--- src/rtl/mult_issue.sv ---
// mult_issue: operand FIFO plus one-at-a-time issue FSM in front of a 4x4 multiplier sequencer.
// Ports: clock/n_rst (async active-low); in_valid/in_ready/in_a/in_b operand push side;
//   a_out/b_out/start/ready/product_in sequencer side; out_valid/out_ready/out_product result side; error.
// Optional MULT_ISSUE_TIMEOUT_EN: bounds WAIT_BUSY+WAIT_DONE to TIMEOUT cycles and sets sticky error.
`timescale 1ns/1ps
module mult_issue #(
  parameter int DEPTH   = 4,
  parameter int TIMEOUT = 31
) (
  input  logic       clock,
  input  logic       n_rst,
  input  logic       in_valid,
  output logic       in_ready,
  input  logic [3:0] in_a,
  input  logic [3:0] in_b,
  output logic [3:0] a_out,
  output logic [3:0] b_out,
  output logic       start,
  input  logic       ready,
  input  logic [7:0] product_in,
  output logic       out_valid,
  input  logic       out_ready,
  output logic [7:0] out_product,
  output logic       error
);

  localparam int AW = (DEPTH > 1) ? $clog2(DEPTH) : 1;
  localparam int CW = $clog2(DEPTH + 1);

  if (DEPTH < 2 || (DEPTH & (DEPTH - 1)) != 0) begin : g_bad_depth
    $error("mult_issue: DEPTH must be a power of two >= 2");
  end
  if (TIMEOUT < 1) begin : g_bad_timeout
    $error("mult_issue: TIMEOUT must be >= 1");
  end

  typedef enum logic [2:0] {IDLE, ISSUE, WAIT_BUSY, WAIT_DONE, HOLD} state_t;

  state_t          state, state_nxt;
  logic [7:0]      mem [DEPTH];   // {a, b}
  logic [AW-1:0]   wr_ptr, rd_ptr;
  logic [CW-1:0]   count;
  logic            push, pop, tmo_hit;

  assign in_ready = (count != CW'(DEPTH));
  assign push     = in_valid && in_ready;
  // Popping only from IDLE keeps a single multiplication in flight.
  assign pop      = (state == IDLE) && (count != '0);

  // ---------------- operand FIFO ----------------
  always_ff @(posedge clock) begin
    if (push) mem[wr_ptr] <= {in_a, in_b};
  end

  // Pointers are AW bits wide, so wrap modulo DEPTH comes for free.
  always_ff @(posedge clock or negedge n_rst) begin
    if (!n_rst) begin
      wr_ptr <= '0;
      rd_ptr <= '0;
      count  <= '0;
    end else begin
      if (push) wr_ptr <= wr_ptr + 1'b1;
      if (pop)  rd_ptr <= rd_ptr + 1'b1;
      case ({push, pop})
        2'b10:   count <= count + 1'b1;
        2'b01:   count <= count - 1'b1;
        default: count <= count;
      endcase
    end
  end

  // ---------------- optional timeout ----------------
`ifdef MULT_ISSUE_TIMEOUT_EN
  localparam int TW = $clog2(TIMEOUT + 1);
  logic [TW-1:0] tmo_cnt;
  logic          error_q;

  // Counter equals the number of wait cycles already spent; the cycle that
  // would bring it to TIMEOUT is the last one allowed.
  assign tmo_hit = ((state == WAIT_BUSY) || (state == WAIT_DONE)) &&
                   (tmo_cnt == TW'(TIMEOUT - 1));
  assign error   = error_q;

  always_ff @(posedge clock or negedge n_rst) begin
    if (!n_rst) begin
      tmo_cnt <= '0;
      error_q <= 1'b0;
    end else begin
      if (state == ISSUE)
        tmo_cnt <= '0;
      else if ((state == WAIT_BUSY) || (state == WAIT_DONE))
        tmo_cnt <= tmo_cnt + 1'b1;
      if (tmo_hit) error_q <= 1'b1;
    end
  end
`else
  assign tmo_hit = 1'b0;
  assign error   = 1'b0;
`endif

  // ---------------- FSM ----------------
  always_ff @(posedge clock or negedge n_rst) begin
    if (!n_rst) state <= IDLE;
    else        state <= state_nxt;
  end

  always_comb begin
    state_nxt = state;
    case (state)
      IDLE:      if (count != '0) state_nxt = ISSUE;
      ISSUE:     state_nxt = WAIT_BUSY;
      WAIT_BUSY: if (tmo_hit) state_nxt = IDLE;
                 else if (!ready) state_nxt = WAIT_DONE;
      WAIT_DONE: if (tmo_hit) state_nxt = IDLE;
                 else if (ready) state_nxt = HOLD;
      HOLD:      if (out_ready) state_nxt = IDLE;
      default:   state_nxt = IDLE;
    endcase
  end

  always_comb begin
    start     = (state == ISSUE);
    out_valid = (state == HOLD);
  end

  // ---------------- datapath registers ----------------
  always_ff @(posedge clock or negedge n_rst) begin
    if (!n_rst) begin
      a_out       <= '0;
      b_out       <= '0;
      out_product <= '0;
    end else begin
      if (pop) {a_out, b_out} <= mem[rd_ptr];
      if ((state == WAIT_DONE) && ready && !tmo_hit) out_product <= product_in;
    end
  end

endmodule

--- config.mk ---
export PLATFORM = asap7
export DESIGN_NAME = mult_issue
export DESIGN_NICKNAME = d
export VERILOG_FILES = /design/src/rtl/mult_issue.sv
export SDC_FILE = /design/constraint.sdc
export NUM_CORES = 1
export LEC_CHECK = 0
export BUFFER_PORTS_ARGS = -buffer_cell BUFx2_ASAP7_75t_R
export CORE_ASPECT_RATIO = 1.4
export CORE_MARGIN = 1
export CORE_UTILIZATION = 43
export CORNER = TC
export DETAILED_ROUTE_END_ITERATION = 7
export PLACE_DENSITY_LB_ADDON = 0.1
export SLEW_MARGIN = 5
export SYNTH_ARGS = -nofsm -noshare
export SYNTH_HDL_FRONTEND = slang
export SYNTH_SLANG_ARGS = --single-unit
export TNS_END_PERCENT = 10
--- constraint.sdc ---
# times in ps, capacitances in fF
create_clock -name clock -period 270 [get_ports clock]
set_input_delay 13.5 -clock clock [delete_from_list [all_inputs] [get_ports clock]]
set_output_delay 13.5 -clock clock [all_outputs]
set_load 1 [all_outputs]
== Word level (Yosys, flattened, before mapping) ==
Memory sizes are Yosys's and may differ from the RTL's. A register that Yosys moved wholly into a read port is not among the register bits.
Index checks and enable logic that the tools add are counted.

* Multiplexer cells: 8
* Reduce and logical (&&, ||, !) cells: 8
* Eq/ne operators: 11
* Add/sub/neg operators: 4

{| class="wikitable"
|+ Operator list
! kind !! count
|-
| one-hot mux 3 bit (5 select lines) || 1
|-
| two-way mux 3 bit || 4
|-
| equality test 3 x 2 -> 1 bit (second input constant) || 2
|-
| one-hot mux 3 bit (2 select lines) || 1
|-
| adder 2 x 1 -> 2 bit (second input constant) || 2
|-
| inequality test 2 x 1 -> 1 bit (second input constant) || 2
|-
| inequality test 2 bit (second input constant) || 2
|-
| AND reduction 4 bit || 1
|-
| adder 3 x 1 -> 3 bit (second input constant) || 1
|-
| equality test 3 x 1 -> 1 bit (second input constant) || 1
|-
| equality test 3 bit (second input constant) || 1
|-
| logical AND 1 bit || 3
|-
| zero test 3 bit || 1
|-
| inequality test 3 bit (second input constant) || 1
|-
| nonzero test 3 bit || 1
|-
| subtractor 3 x 1 -> 3 bit (second input constant) || 1
|-
| equality test 2 x 1 -> 1 bit (second input constant) || 1
|-
| equality test 2 bit (second input constant) || 1
|-
| two-way mux 1 bit || 2
|-
| nonzero test 2 bit || 1
|-
| zero test 1 bit || 1
|}

* Word-level logic and storage cells: 37
* Bits in registers: 18
* Memories: 1
* RAM bits: 32
* Bits of input ports: 21
* Output and inout bits: 20

{| class="wikitable"
|+ Memories
! name !! depth !! width !! read ports !! clocked after memory_dff !! write ports !! RTL line !! text
|-
| mem || 4 || 8 || 1 || 1 || 1 || 40 || <nowiki>logic [7:0] mem [DEPTH];</nowiki>
|}

== Depth between registers and ports, before layout ==
Gate-level depths: netlist of the first run.

* Depth in word-level cells: 4
* Gate-level depth with buffers: 7
* Mapped depth without buffers: 4

== Least setup slack after synthesis of the first run ==
OpenSTA, ideal clock, no wires.

* Path type: flip-flop to flip-flop
* Start: register count[0]
* End: memory mem[1][0]
* Library setup time: 20.0 ps
* Buffers on the path: 1
* Required time: 250.0 ps
* Cell stages (with the launch flop): 6
* Data arrival time: 205.7 ps
* Period minus slack after synthesis: 225.8 ps
* Path slack: 44.2 ps
* Cell sequence: DFFASRHQNx1 -> NAND2x2 -> OA211x2 -> BUFx3 -> AND3x1 -> AO21x1

* Longest elaborated chain between the ends: 4

{| class="wikitable"
|+ Ends and longest elaborated chain
! element !! RTL line !! text
|-
| from (decl) || 42 || <nowiki>logic [CW-1:0] count;</nowiki>
|-
| from (signal assigned) || 65 || <nowiki>2'b10: count <= count + 1'b1;</nowiki>
|-
| from (signal assigned) || 66 || <nowiki>2'b01: count <= count - 1'b1;</nowiki>
|-
| from (signal assigned) || 67 || <nowiki>default: count <= count;</nowiki>
|-
| inequality test 3 bit || 45 || <nowiki>assign in_ready = (count != CW'(DEPTH));</nowiki>
|-
| logical AND 1 bit || 46 || <nowiki>assign push = in_valid && in_ready;</nowiki>
|-
| two-way mux 1 bit || 52 || <nowiki>if (push) mem[wr_ptr] <= {in_a, in_b};</nowiki>
|-
| two-way mux 1 bit (implied by the code) || 52 ||
|-
| to (decl) || 40 ||
|}

Every way passes these cells.

== Final worst setup path of the first run ==
* Start: register count[1]
* End: register count[0]

* Longest elaborated chain between the ends: 4
* Elaborated cells between the ends (all ways): 8
* Those cells by class: eq/ne: 3; mux: 1; reduce/logical: 4

{| class="wikitable"
|+ Ends and longest elaborated chain
! element !! RTL line !! text
|-
| inequality test 3 bit / nonzero test 3 bit (equally long branches) || 45, 48 ||
|-
| logical AND 1 bit, on equally long branches || 46, 48 ||
|-
| equality test 2 x 1 -> 1 bit / equality test 2 bit (equally long branches) || 64 || <nowiki>case ({push, pop})</nowiki>
|-
| one-hot mux 3 bit (2 select lines) / nonzero test 2 bit (equally long branches) || - ||
|}

Parallel ways exist; a longest one is shown, timed or not.
A chain may end at the register's enable or synchronous reset.

==> implementation parameters, run 1 <==
Parameter                              Value

Floorplanning
  Die Wd ... 10.2 microns
  IO Pins ... 41
  Num rows ... 42
  Core outline area ... 91.9 sq um
  Starting density of the core ... 0.437
  Die height ... roughly 13 microns
  Overall die area ... about 140 sq um

Critical path
  Critical path capture point type ... register
  Path type of the worst setup path ... register to register
  Data required time of the worst path ... around 310 ps
  Largest fanout on the critical path ... 10
  Reg-to-reg critical path endpoint ... count[0]
  Startpoint type of the worst setup path ... register
  Source of the critical timing path ... count[1]
  Worst setup slack for register-to-register paths ... between 20 and 30 ps
  Reg-to-reg startpoint ... count[1]
  Count of cells along the worst register-to-register path ... 4
  WP data arrival ... 283 ps

Yosys
  Number of instances in the synthesized netlist ... about 300
  Yosys cell types ... 27
  Post-Syn Area per Cell ... approximately 0.13 sq um
  Synth area leader ... DFFASRHQNx1
  Number of warning messages in the yosys log ... 1
  Portion of the post-synthesis area used by sequential elements ... 0.478
  Dominant synthesized flop cell ... DFFHQNx1
  Fraction of registers with async set/reset ... 0.448
  Top post-synthesis cells by area ... DFFASRHQNx1, DFFHQNx1, AO21x1, NAND2x1, OA211x2
  Top cell type's share of synthesized area ... 0.245
  Post-synthesis instance area ... about 40 sq um
  Flip-flop and latch count after synthesis ... 58

Drt
  DRC marker count from the first detailed-route iteration ... 49
  Routed wire length ... 710 microns
  DRC errors left ... 0
  Residual antenna-violating net count after detailed routing ... 0
  Number of search-and-repair iterations in the first detailed-routing pass ... 3
  Wire length per cell after detailed routing ... 1.45 microns
  Average vias per placed instance ... 5.65
  Via Count ... 2759

Clock network
  Clock latency of the later-clocked register in the worst-skew pair ... a little over 60 ps
  Clock buffer count from CTS ... 9
  Clock transition at the register clock pins on the worst setup and hold paths after CTS ... 19 ps
  CTS tree ... built
  TritonCTS sink count ... 58
  Buffer depth of the longest clock path ... 2
  Clock Root Buffer ... BUFx4
  Number of levels in the clock H-tree ... 3
  Post-CTS sizing ... 0

Placed design
  Placer Congestion ... ~0.5
  Number of port buffers ... 39
  Post-Place Setup Slack ... about 32 ps
  Count of placed standard cells including taps ... between 400 and 500
  Placed wire-length estimate ... 495 microns

STA
  Measured slew at the worst slew-check pin ... between 100 and 150 ps
  Share of the clock period used by the worst path ... 0.891
  Setup clock skew after layout ... around 3.7 ps
  Aggregate negative setup slack ... 0 ps
  Number of max-slew violations in the final report ... 0
  Achievable Freq ... 4160 MHz
  Max-slew headroom at the worst pin ... 0.643
  Worst Hold Slack ... 4.50 ps
  Final hold violation count ... 0
  Setup-violating endpoint count in the final report ... 0
  Fin worst setup slack ... 29.4 ps
  Unrepaired setup endpoints after global routing ... false
  Crit path time final ... between 200 and 250 ps

Worst hold path
  Worst-case hold path end point ... state[2]
  Min-delay worst type ... input port to register
  Worst hold path cell count ... 5
  Hold path start ... out_ready

Job
  Number of max-cap violations ... 0

Power
  Cell Pwr Density ... 28000 nW/um^2
  Standby leakage power ... 35.7 nW
  Worst-case vdd ir drop ... 0.00676 V

Global route
  GRT Total Usage ... 0.0690
  Congestion Overflow GR ... 0
  First-pass GRT wire length ... 1190 microns
  Maximum number of pins on one net before global-route repair ... 29
  Vias in the first global route ... 2676

Final layout
  Non-filler instance count after layout ... 488
  Number of nets at the end of the flow ... 421
  Synth-to-Final Area Change ... 23.7%
  Most used cells in the layout excluding fill and tap cells ... BUFx2, INVx1, AO21x1, DFFHQNx1, NAND2x1
  Most common cell after layout, fill and taps aside ... BUFx2
  Diode insertion count for antenna repair ... 0
  Layout cell share with drive strength beyond 1 ... 0.374

Run status
  Result of the run ... finished clean
[sequential cells by signal, summed over array words and instances (netlist names)]
name	count
mem	32
out_product	8
wr_ptr	2
b_out	4
state	3
rd_ptr	2
count	3
a_out	4
[metal layers]
layer  up-vias  track usage  wire, microns
M3          94        0.137            350
M1        1135            -              -
M6           0            0              0
M2        1506        0.153            292
M5           0       0.0232             18
M4          24       0.0241             49
M7           -            0              0
[synthesized netlist by cell type (all sizes together), types with 2 or more instances]
library cell,n
AND2,2
AND3,21
AO21,32
BUF,19
DFFASRHQN,26
DFFHQN,32
INV,49
NAND2,32
NOR2,19
OA21,18
OA211,21
OR3,13
XNOR2,7
[power by group]
part | switching (mW) | internal, mW
Sequential | 0.0914 | 0.471
Clock | 0.0882 | 0.117
Combinational | 0.289 | 0.334
Total | 0.468 | 0.922
[stage by stage]
stage / power [mW] / util / instance area, sq um
5_1_grt: 1.45 / 0.541 / 49.7
3_5_place_dp: 1.19 / 0.491 / 45.1
6_report: 1.39 / 0.541 / 49.7
4_1_cts: 1.40 / 0.541 / 49.7
2_1_floorplan: 1.12 / - / 41.3
3_3_place_gp: 1.18 / 0.491 / 45.1
[worst max-delay path by stage]
stage | end | slack, ps | cells past startpoint
finish | count[0] | 29 | 4
global placement | count[0] | 33 | 4
detailed placement | count[0] | 32 | 4
CTS | count[0] | 29 | 4
floorplan | mem[1][0] | 44 | 5
global route | mem[3][6] | 21 | 4
[what timing repair did]
| item | CTS | global route |
|---|---|---|
| hold buffers | 39 | 0 |
| setup buffers | 0 | 0 |
| endpoints found under the hold margin | 68 | 0 |
[worst max-delay path: stages (launching register included)]
cell and delay, ps:
DFFASRHQNx1 87, NAND3x1 51, AND2x4 35, XNOR2x1 25, XNOR2x2 25
[layout make-up]
type,count,area [sq um]
clock buffer,14,1.71
clock inverter,1,0.0729
fill,536,42.1
inverter,49,2.14
multi-input combinational,171,16.8
sequential,58,19.2
tap,84,2.45
tie,27,1.18
timing repair buffer,84,6.21
[cell families (layout without fill, tap and decap cells)]
| kind of cell | count (synthesis) | count (layout) | share of synthesized area |
|---|---|---|---|
| buffers and inverters | 68 | 148 | 0.103 |
| AND/OR/NAND/NOR | 91 | 91 | 0.207 |
| XOR/XNOR | 7 | 7 | 0.0283 |
| other | 2 | 27 | 0.00218 |
| AO/OA/AOI/OAI | 73 | 73 | 0.182 |
| flip-flops | 58 | 58 | 0.478 |
No activity file was read; power rests on OpenSTA's default activity.
==> run 2: changes to the inputs <==
--- a/config.mk
+++ b/config.mk
@@ -6,9 +6,11 @@
 export NUM_CORES = 1
 export LEC_CHECK = 0
 export BUFFER_PORTS_ARGS = -buffer_cell BUFx2_ASAP7_75t_R
+export CELL_PAD_IN_SITES_DETAIL_PLACEMENT = 1
+export CELL_PAD_IN_SITES_GLOBAL_PLACEMENT = 2
 export CORE_ASPECT_RATIO = 1.4
 export CORE_MARGIN = 1
-export CORE_UTILIZATION = 43
+export CORE_UTILIZATION = 38
 export CORNER = TC
 export DETAILED_ROUTE_END_ITERATION = 7
 export PLACE_DENSITY_LB_ADDON = 0.1
==> implementation parameters, run 2 (synthesized netlist as in run 1, its figures left out) <==
Parameter                              Value

Run status
  Result of the run ... finished with violations
  Violations in the final reports ... hold timing

Clock network
  Buffer depth of the longest clock path ... 2 (unchanged)
  Post-CTS sizing ... 0 (unchanged)
  Clock latency of the later-clocked register in the worst-skew pair ... 61 ps (about the same)
  Clock transition at the register clock pins on the worst setup and hold paths after CTS ... 19 ps (about the same)
  TritonCTS sink count ... 58 (unchanged)
  Clock buffer count from CTS ... 9 (unchanged)
  Number of levels in the clock H-tree ... 3 (unchanged)
  Hold bufs inserted after CTS ... 38 (-2.6%)
  Setup bufs post-CTS ... 0 (unchanged)
  CTS tree ... built
  Clock Root Buffer ... BUFx4

Critical path
  Critical path capture point type ... register
  Startpoint type of the worst setup path ... register
  Data required time of the worst path ... 313 ps (about the same)
  Largest fanout on the critical path ... 10 (unchanged)
  WP data arrival ... 290 ps (+7 ps)
  Worst setup slack for register-to-register paths ... 23 ps (-6 ps)
  Path type of the worst setup path ... register to register

STA
  Unrepaired setup endpoints after global routing ... false
  Setup-violating endpoint count in the final report ... 0 (unchanged)
  Setup clock skew after layout ... 3.85 ps (+0.147 ps)
  Aggregate negative setup slack ... 0 ps (unchanged)
  Measured slew at the worst slew-check pin ... 116 ps (+1.23 ps)
  Max-slew headroom at the worst pin ... 0.639 (-0.00384)
  Worst Hold Slack ... -0.252 ps (-4.76 ps)
  Achievable Freq ... 4050 MHz (-2.5%)
  Crit path time final ... 247 ps (+6.23 ps)
  Share of the clock period used by the worst path ... 0.914 (+0.0231)
  Number of max-slew violations in the final report ... 0 (unchanged)
  Final hold violation count ... 2 (+2)

Power
  Standby leakage power ... 35.8 nW (+0.22%)
  Post-layout total power ... 1.41 mW (+1.2%)
  Cell Pwr Density ... 28200 nW/um^2 (+0.86%)
  Worst-case vdd ir drop ... 0.00492 V (-27%)

Final layout
  Most common cell after layout, fill and taps aside ... BUFx2
  Count of filler cells inserted in the layout ... 761 (+42%)
  Synth-to-Final Area Change ... 24.2%
  Layout cell share with drive strength beyond 1 ... 0.374 (unchanged)
  Biggest regs ... mem: 32 flops, out_product: 8 flops
  Most used cells in the layout excluding fill and tap cells ... BUFx2, INVx1, AO21x1, DFFHQNx1, NAND2x1
  Register containing the most flip-flops in the final layout ... mem
  Number of nets at the end of the flow ... 420 (-0.24%)
  Diode insertion count for antenna repair ... 0 (unchanged)
  Flip-flop count of the largest register, all copies and words added ... 32 (unchanged)

Global route
  GRT Total Usage ... 0.0667 (-0.00230)
  M3 Resource Use GR ... 0.132 (-0.00538)
  Vias in the first global route ... 2728 (+1.9%)
  First-pass GRT wire length ... 1270 microns (+6.0%)
  Maximum number of pins on one net before global-route repair ... 29 (unchanged)
  M2 Usage GRT ... 0.145 (-0.00811)
  M4 routing resource usage after global routing ... 0.0223 (-0.00176)
  Congestion Overflow GR ... 0 (unchanged)
  GR peak layer ... M2

Job
  Number of max-cap violations ... 0 (unchanged)

Placed design
  Placed wire-length estimate ... 529 microns (+7.0%)
  Placer Congestion ... 0.512 (+0.41%)
  Number of port buffers ... 39 (unchanged)

Floorplanning
  Num rows ... 44 (+4.8%)
  Die height ... 14.2 microns (+5.4%)
  Core outline area ... 103 sq um (+12%)
  Starting density of the core ... 0.391 (-0.0460)
  Overall die area ... 151 sq um (+11%)
  IO Pins ... 41 (unchanged)
  Die Wd ... 10.7 microns (+5.1%)

Drt
  Wire length per cell after detailed routing ... 1.56 microns (+7.1%)
  Average vias per placed instance ... 5.55 (-1.8%)
  DRC marker count from the first detailed-route iteration ... 57 (+16%)
  M2 wire length ... 318 microns (+8.9%)
  Routed M4 length ... 49 microns (unchanged)
  Number of search-and-repair iterations in the first detailed-routing pass ... 2 (-1)
  Via Count ... 2732 (-0.98%)
  Routed wire length ... 767 microns (+8.0%)
  DRC errors left ... 0 (unchanged)
  M3 Wirelength ... 376 microns (+7.4%)
  Residual antenna-violating net count after detailed routing ... 0 (unchanged)

Worst hold path
  Min-delay worst type ... input port to asynchronous set/reset pin
## run 2: layout make-up
cell class / instances / area [sq um] / share of cell area
tie: 27 / 1.18 / 0.0237
tap: 88 / 2.57 / 0.0514
inverter: 49 / 2.14 / 0.0429
multi-input combinational: 171 / 16.8 / 0.336
sequential: 58 / 19.2 / 0.384
clock buffer: 16 / 1.92 / 0.0386
timing repair buffer: 83 / 6.14 / 0.123
## run 2: report_power, final
group          leakage [nW]  internal, mW  switching, mW
Sequential             12.1         0.471         0.0903
Combinational          21.3         0.334          0.293
Clock                  2.44         0.129         0.0898
## run 2: stage by stage
stage | cell area, sq um | cells | hold slack, ps | utilization | setup slack, ps
2_1_floorplan | 41.3 | 324 | -7.66 | - | 44.2
3_3_place_gp | 45.2 | 438 | 35.9 | 0.440 | 29.4
3_5_place_dp | 45.2 | 438 | 37.0 | 0.440 | 26.8
4_1_cts | 49.9 | 492 | 0.341 | 0.486 | 22.8
5_1_grt | 49.9 | 492 | 0.614 | 0.486 | 14.3
6_report | 49.9 | 492 | -0.252 | 0.486 | 23.1
## run 2: path summary, 6_finish.rpt
path	depth (start not counted)	end	from
min in group clock	5	state[2]	out_ready
setup / recovery	4	count[0]	count[2]
hold reg to reg	2	mem[2][4]	mem[2][4]
max in group asynchronous	3	b_out[2]	n_rst
setup reg to reg	4	count[0]	count[2]
hold / removal	3	state[1]	n_rst
## run 2: worst max-delay path, cell delays in order (launching register included)
cell,delay [ps]
DFFASRHQNx1,93
NAND3x1,52
AND2x4,35
XNOR2x1,25
XNOR2x2,25
## run 2: per-layer routing
| metal | part of all wire | vias to the layer above |
|---|---|---|
| M7 | 0 | - |
| M6 | 0 | 0 |
| M5 | 0.029 | 0 |
| M4 | 0.064 | 26 |
| M3 | 0.49 | 91 |
| M2 | 0.41 | 1480 |
| M1 | - | 1135 |
==> run 3: changes to the inputs <==
--- a/config.mk
+++ b/config.mk
@@ -10,7 +10,7 @@
 export CELL_PAD_IN_SITES_GLOBAL_PLACEMENT = 2
 export CORE_ASPECT_RATIO = 1.4
 export CORE_MARGIN = 1
-export CORE_UTILIZATION = 38
+export CORE_UTILIZATION = 34
 export CORNER = TC
 export DETAILED_ROUTE_END_ITERATION = 7
 export PLACE_DENSITY_LB_ADDON = 0.1
==> constraint.sdc (replaced) <==
# times in ps, capacitances in fF
create_clock -name clock -period 210 [get_ports clock]
set_input_delay 10.5 -clock clock [delete_from_list [all_inputs] [get_ports clock]]
set_output_delay 10.5 -clock clock [all_outputs]
set_load 1 [all_outputs]
==> implementation parameters, run 3 (synthesized netlist as in run 1, its figures left out) <==
Parameter                              Value

Clock network
  TritonCTS sink count ... 58 (unchanged)
  Buffer depth of the longest clock path ... 2 (unchanged)
  CTS tree ... built
  Clock Root Buffer ... BUFx4
  Clock buffer count from CTS ... 9 (unchanged)
  Clock latency of the later-clocked register in the worst-skew pair ... 62 ps (about the same)
  Clock transition at the register clock pins on the worst setup and hold paths after CTS ... 20 ps (about the same)
  Number of levels in the clock H-tree ... 3 (unchanged)

Critical path
  Startpoint type of the worst setup path ... register
  Cell-by-cell trace of the critical path ... BUFx3 -> INVx2 -> AND3x1 -> BUFx3
  Largest fanout on the critical path ... 4 (-6)
  WP data arrival ... 214 ps (-76 ps)
  Count of cells along the worst register-to-register path ... 4 (unchanged)
  Path type of the worst setup path ... register to primary output
  Reg-to-reg critical path endpoint ... mem[2][0]
  Crit-path most repeated cell ... BUFx3
  Crit path max-delay cell type ... DFFASRHQNx1
  Biggest cell delay along the critical path ... 73 ps (-20 ps)
  Reg-to-reg startpoint ... count[1]
  Critical path capture point type ... primary output
  Worst setup slack for register-to-register paths ... -13 ps (-36 ps)
  Data required time of the worst path ... 200 ps (-114 ps)

STA
  Worst Hold Slack ... 2.56 ps (+2.82 ps)
  Fin worst setup slack ... -14.6 ps (-37.7 ps)
  Measured slew at the worst slew-check pin ... 122 ps (+6.22 ps)
  Number of max-slew violations in the final report ... 0 (unchanged)
  Setup clock skew after layout ... 4.30 ps (+0.456 ps)
  Unrepaired setup endpoints after global routing ... true
  Setup-violating endpoint count in the final report ... 43 (+43)
  Aggregate negative setup slack ... -339 ps (-339 ps)
  Achievable Freq ... 4450 MHz
  Crit path time final ... between 200 and 250 ps
  Max-slew headroom at the worst pin ... 0.619 (-0.0194)
  Share of the clock period used by the worst path ... 1.07
  Final hold violation count ... 0 (-2)

Run status
  Violations in the final reports ... setup timing
  Result of the run ... finished with violations

Worst hold path
  Worst hold path cell count ... 4
  Worst-case hold path end point ... mem[2][4]
  Min-delay worst type ... input port to register
  Hold path start ... in_a[0]

Placed design
  Placed wire-length estimate ... 582 microns (+9.9%)
  Count of placed standard cells including taps ... 462 (+5.5%)
  Number of port buffers ... 39 (unchanged)
  Post-DP Area ... 47.4 sq um (+4.9%)
  Placer Congestion ... 0.520 (+1.6%)
  Post-Place Setup Slack ... -18.3 ps (-45.1 ps)

Drt
  Number of search-and-repair iterations in the first detailed-routing pass ... 2 (unchanged)
  DRC errors left ... 0 (unchanged)
  Routed wire length ... 843 microns (+9.9%)
  Average vias per placed instance ... 5.38 (-3.1%)
  DRC marker count from the first detailed-route iteration ... 49 (-14%)
  Wire length per cell after detailed routing ... 1.60 microns (+2.8%)
  Residual antenna-violating net count after detailed routing ... 0 (unchanged)
  Via Count ... 2829 (+3.6%)

Final layout
  Diode insertion count for antenna repair ... 0 (unchanged)
  Layout Utilization ... 0.461 (-0.0257)
  Non-filler instance count after layout ... 526 (+6.9%)
  Layout cell share with drive strength beyond 1 ... 0.426 (+0.0522)
  Most common cell after layout, fill and taps aside ... BUFx2
  Number of nets at the end of the flow ... 448 (+6.7%)
  Biggest regs ... mem: 32 flops, out_product: 8 flops
  Count of filler cells inserted in the layout ... 815 (+7.1%)
  Register containing the most flip-flops in the final layout ... mem
  Synth-to-Final Area Change ... 32.7%
  Final design area excluding fillers ... 53.3 sq um (+6.9%)
  Most used cells in the layout excluding fill and tap cells ... BUFx2, INVx1, AO21x1, DFFHQNx1
  Flip-flop count of the largest register, all copies and words added ... 32 (unchanged)

Floorplanning
  Num rows ... 47 (+6.8%)
  Overall die area ... 166 sq um (+9.8%)
  Die height ... 14.9 microns (+4.9%)
  Core outline area ... 116 sq um (+13%)
  Starting density of the core ... 0.347 (-0.0445)
  Die Wd ... 11.2 microns (+4.6%)
  IO Pins ... 41 (unchanged)

Global route
  First-pass GRT wire length ... 1390 microns (+10%)
  Maximum number of pins on one net before global-route repair ... 29 (unchanged)
  Vias in the first global route ... 2969 (+8.8%)
  Congestion Overflow GR ... 0 (unchanged)
  GRT Total Usage ... 0.0664 (-0.000270)

Power
  Standby leakage power ... 40.9 nW (+14%)
  Worst-case vdd ir drop ... 0.00576 V (+17%)
  Post-layout total power ... 1.94 mW (+38%)
  Cell Pwr Density ... 36300 nW/um^2 (+29%)

Job
  Number of max-cap violations ... 0 (unchanged)
==> run 3: changes by cell type in the layout (fill, tap and decap cells not counted), sizes merged <==
cell / before / now
BUF: 99 / 125
INV: 49 / 50
OA211: 21 / 22
==> run 3: worst max path at each step <==
stage	from	to	slack, ps	cells past startpoint
after CTS	state[0]	start	-18	4
after floorplan	count[0]	count[0]	-10	4
after global routing	state[0]	start	-24	4
after detailed placement	wr_ptr[0]	mem[1][5]	-18	5
after global placement	wr_ptr[0]	mem[1][6]	-16	5
final	state[0]	start	-15	4
==> run 3: cell type report <==
class,count,area [sq um],area share
clock buffers,15,1.84,0.0344
clock inverters,1,0.0729,0.00137
inverters,49,2.17,0.0407
multi-input cells,172,17.1,0.320
flip-flops and latches,58,19.2,0.360
well taps,94,2.74,0.0514
tie cells,27,1.18,0.0221
repair buffers,110,9.08,0.170
==> run 3: worst max-delay path, delay by kind of cell, from the launching register on <==
kind	cells	cell delay [ps]
buffers and inverters	3	56
DFF	1	73
and+or+nand+nor	1	24
==> run 3: metal layers <==
| layer | routed length [microns] | vias to the layer above | track usage |
|---|---|---|---|
| M1 | - | 1193 | - |
| M2 | 331 | 1535 | 0.135 |
| M3 | 433 | 70 | 0.141 |
| M4 | 46 | 31 | 0.0213 |
| M5 | 31 | 0 | 0.0255 |
| M6 | 0 | 0 | 0 |
| M7 | 0 | - | 0 |
==> run 3: repair_timing <==
action | CTS | global route
cloned | 1 | 0
pin swaps | 20 | 5
resized for setup | 6 | 2
setup endpoints to repair | 49 | 55
setup buffers | 1 | 2
hold endpoints to repair | 68 | 2
hold buffers | 42 | 2
==> run 3: where the power goes <==
group	internal (mW)	leakage (nW)	switching (mW)
logic	0.523	26.4	0.423
clock network	0.161	2.40	0.120
registers	0.606	12.1	0.104
total	1.29	40.9	0.647
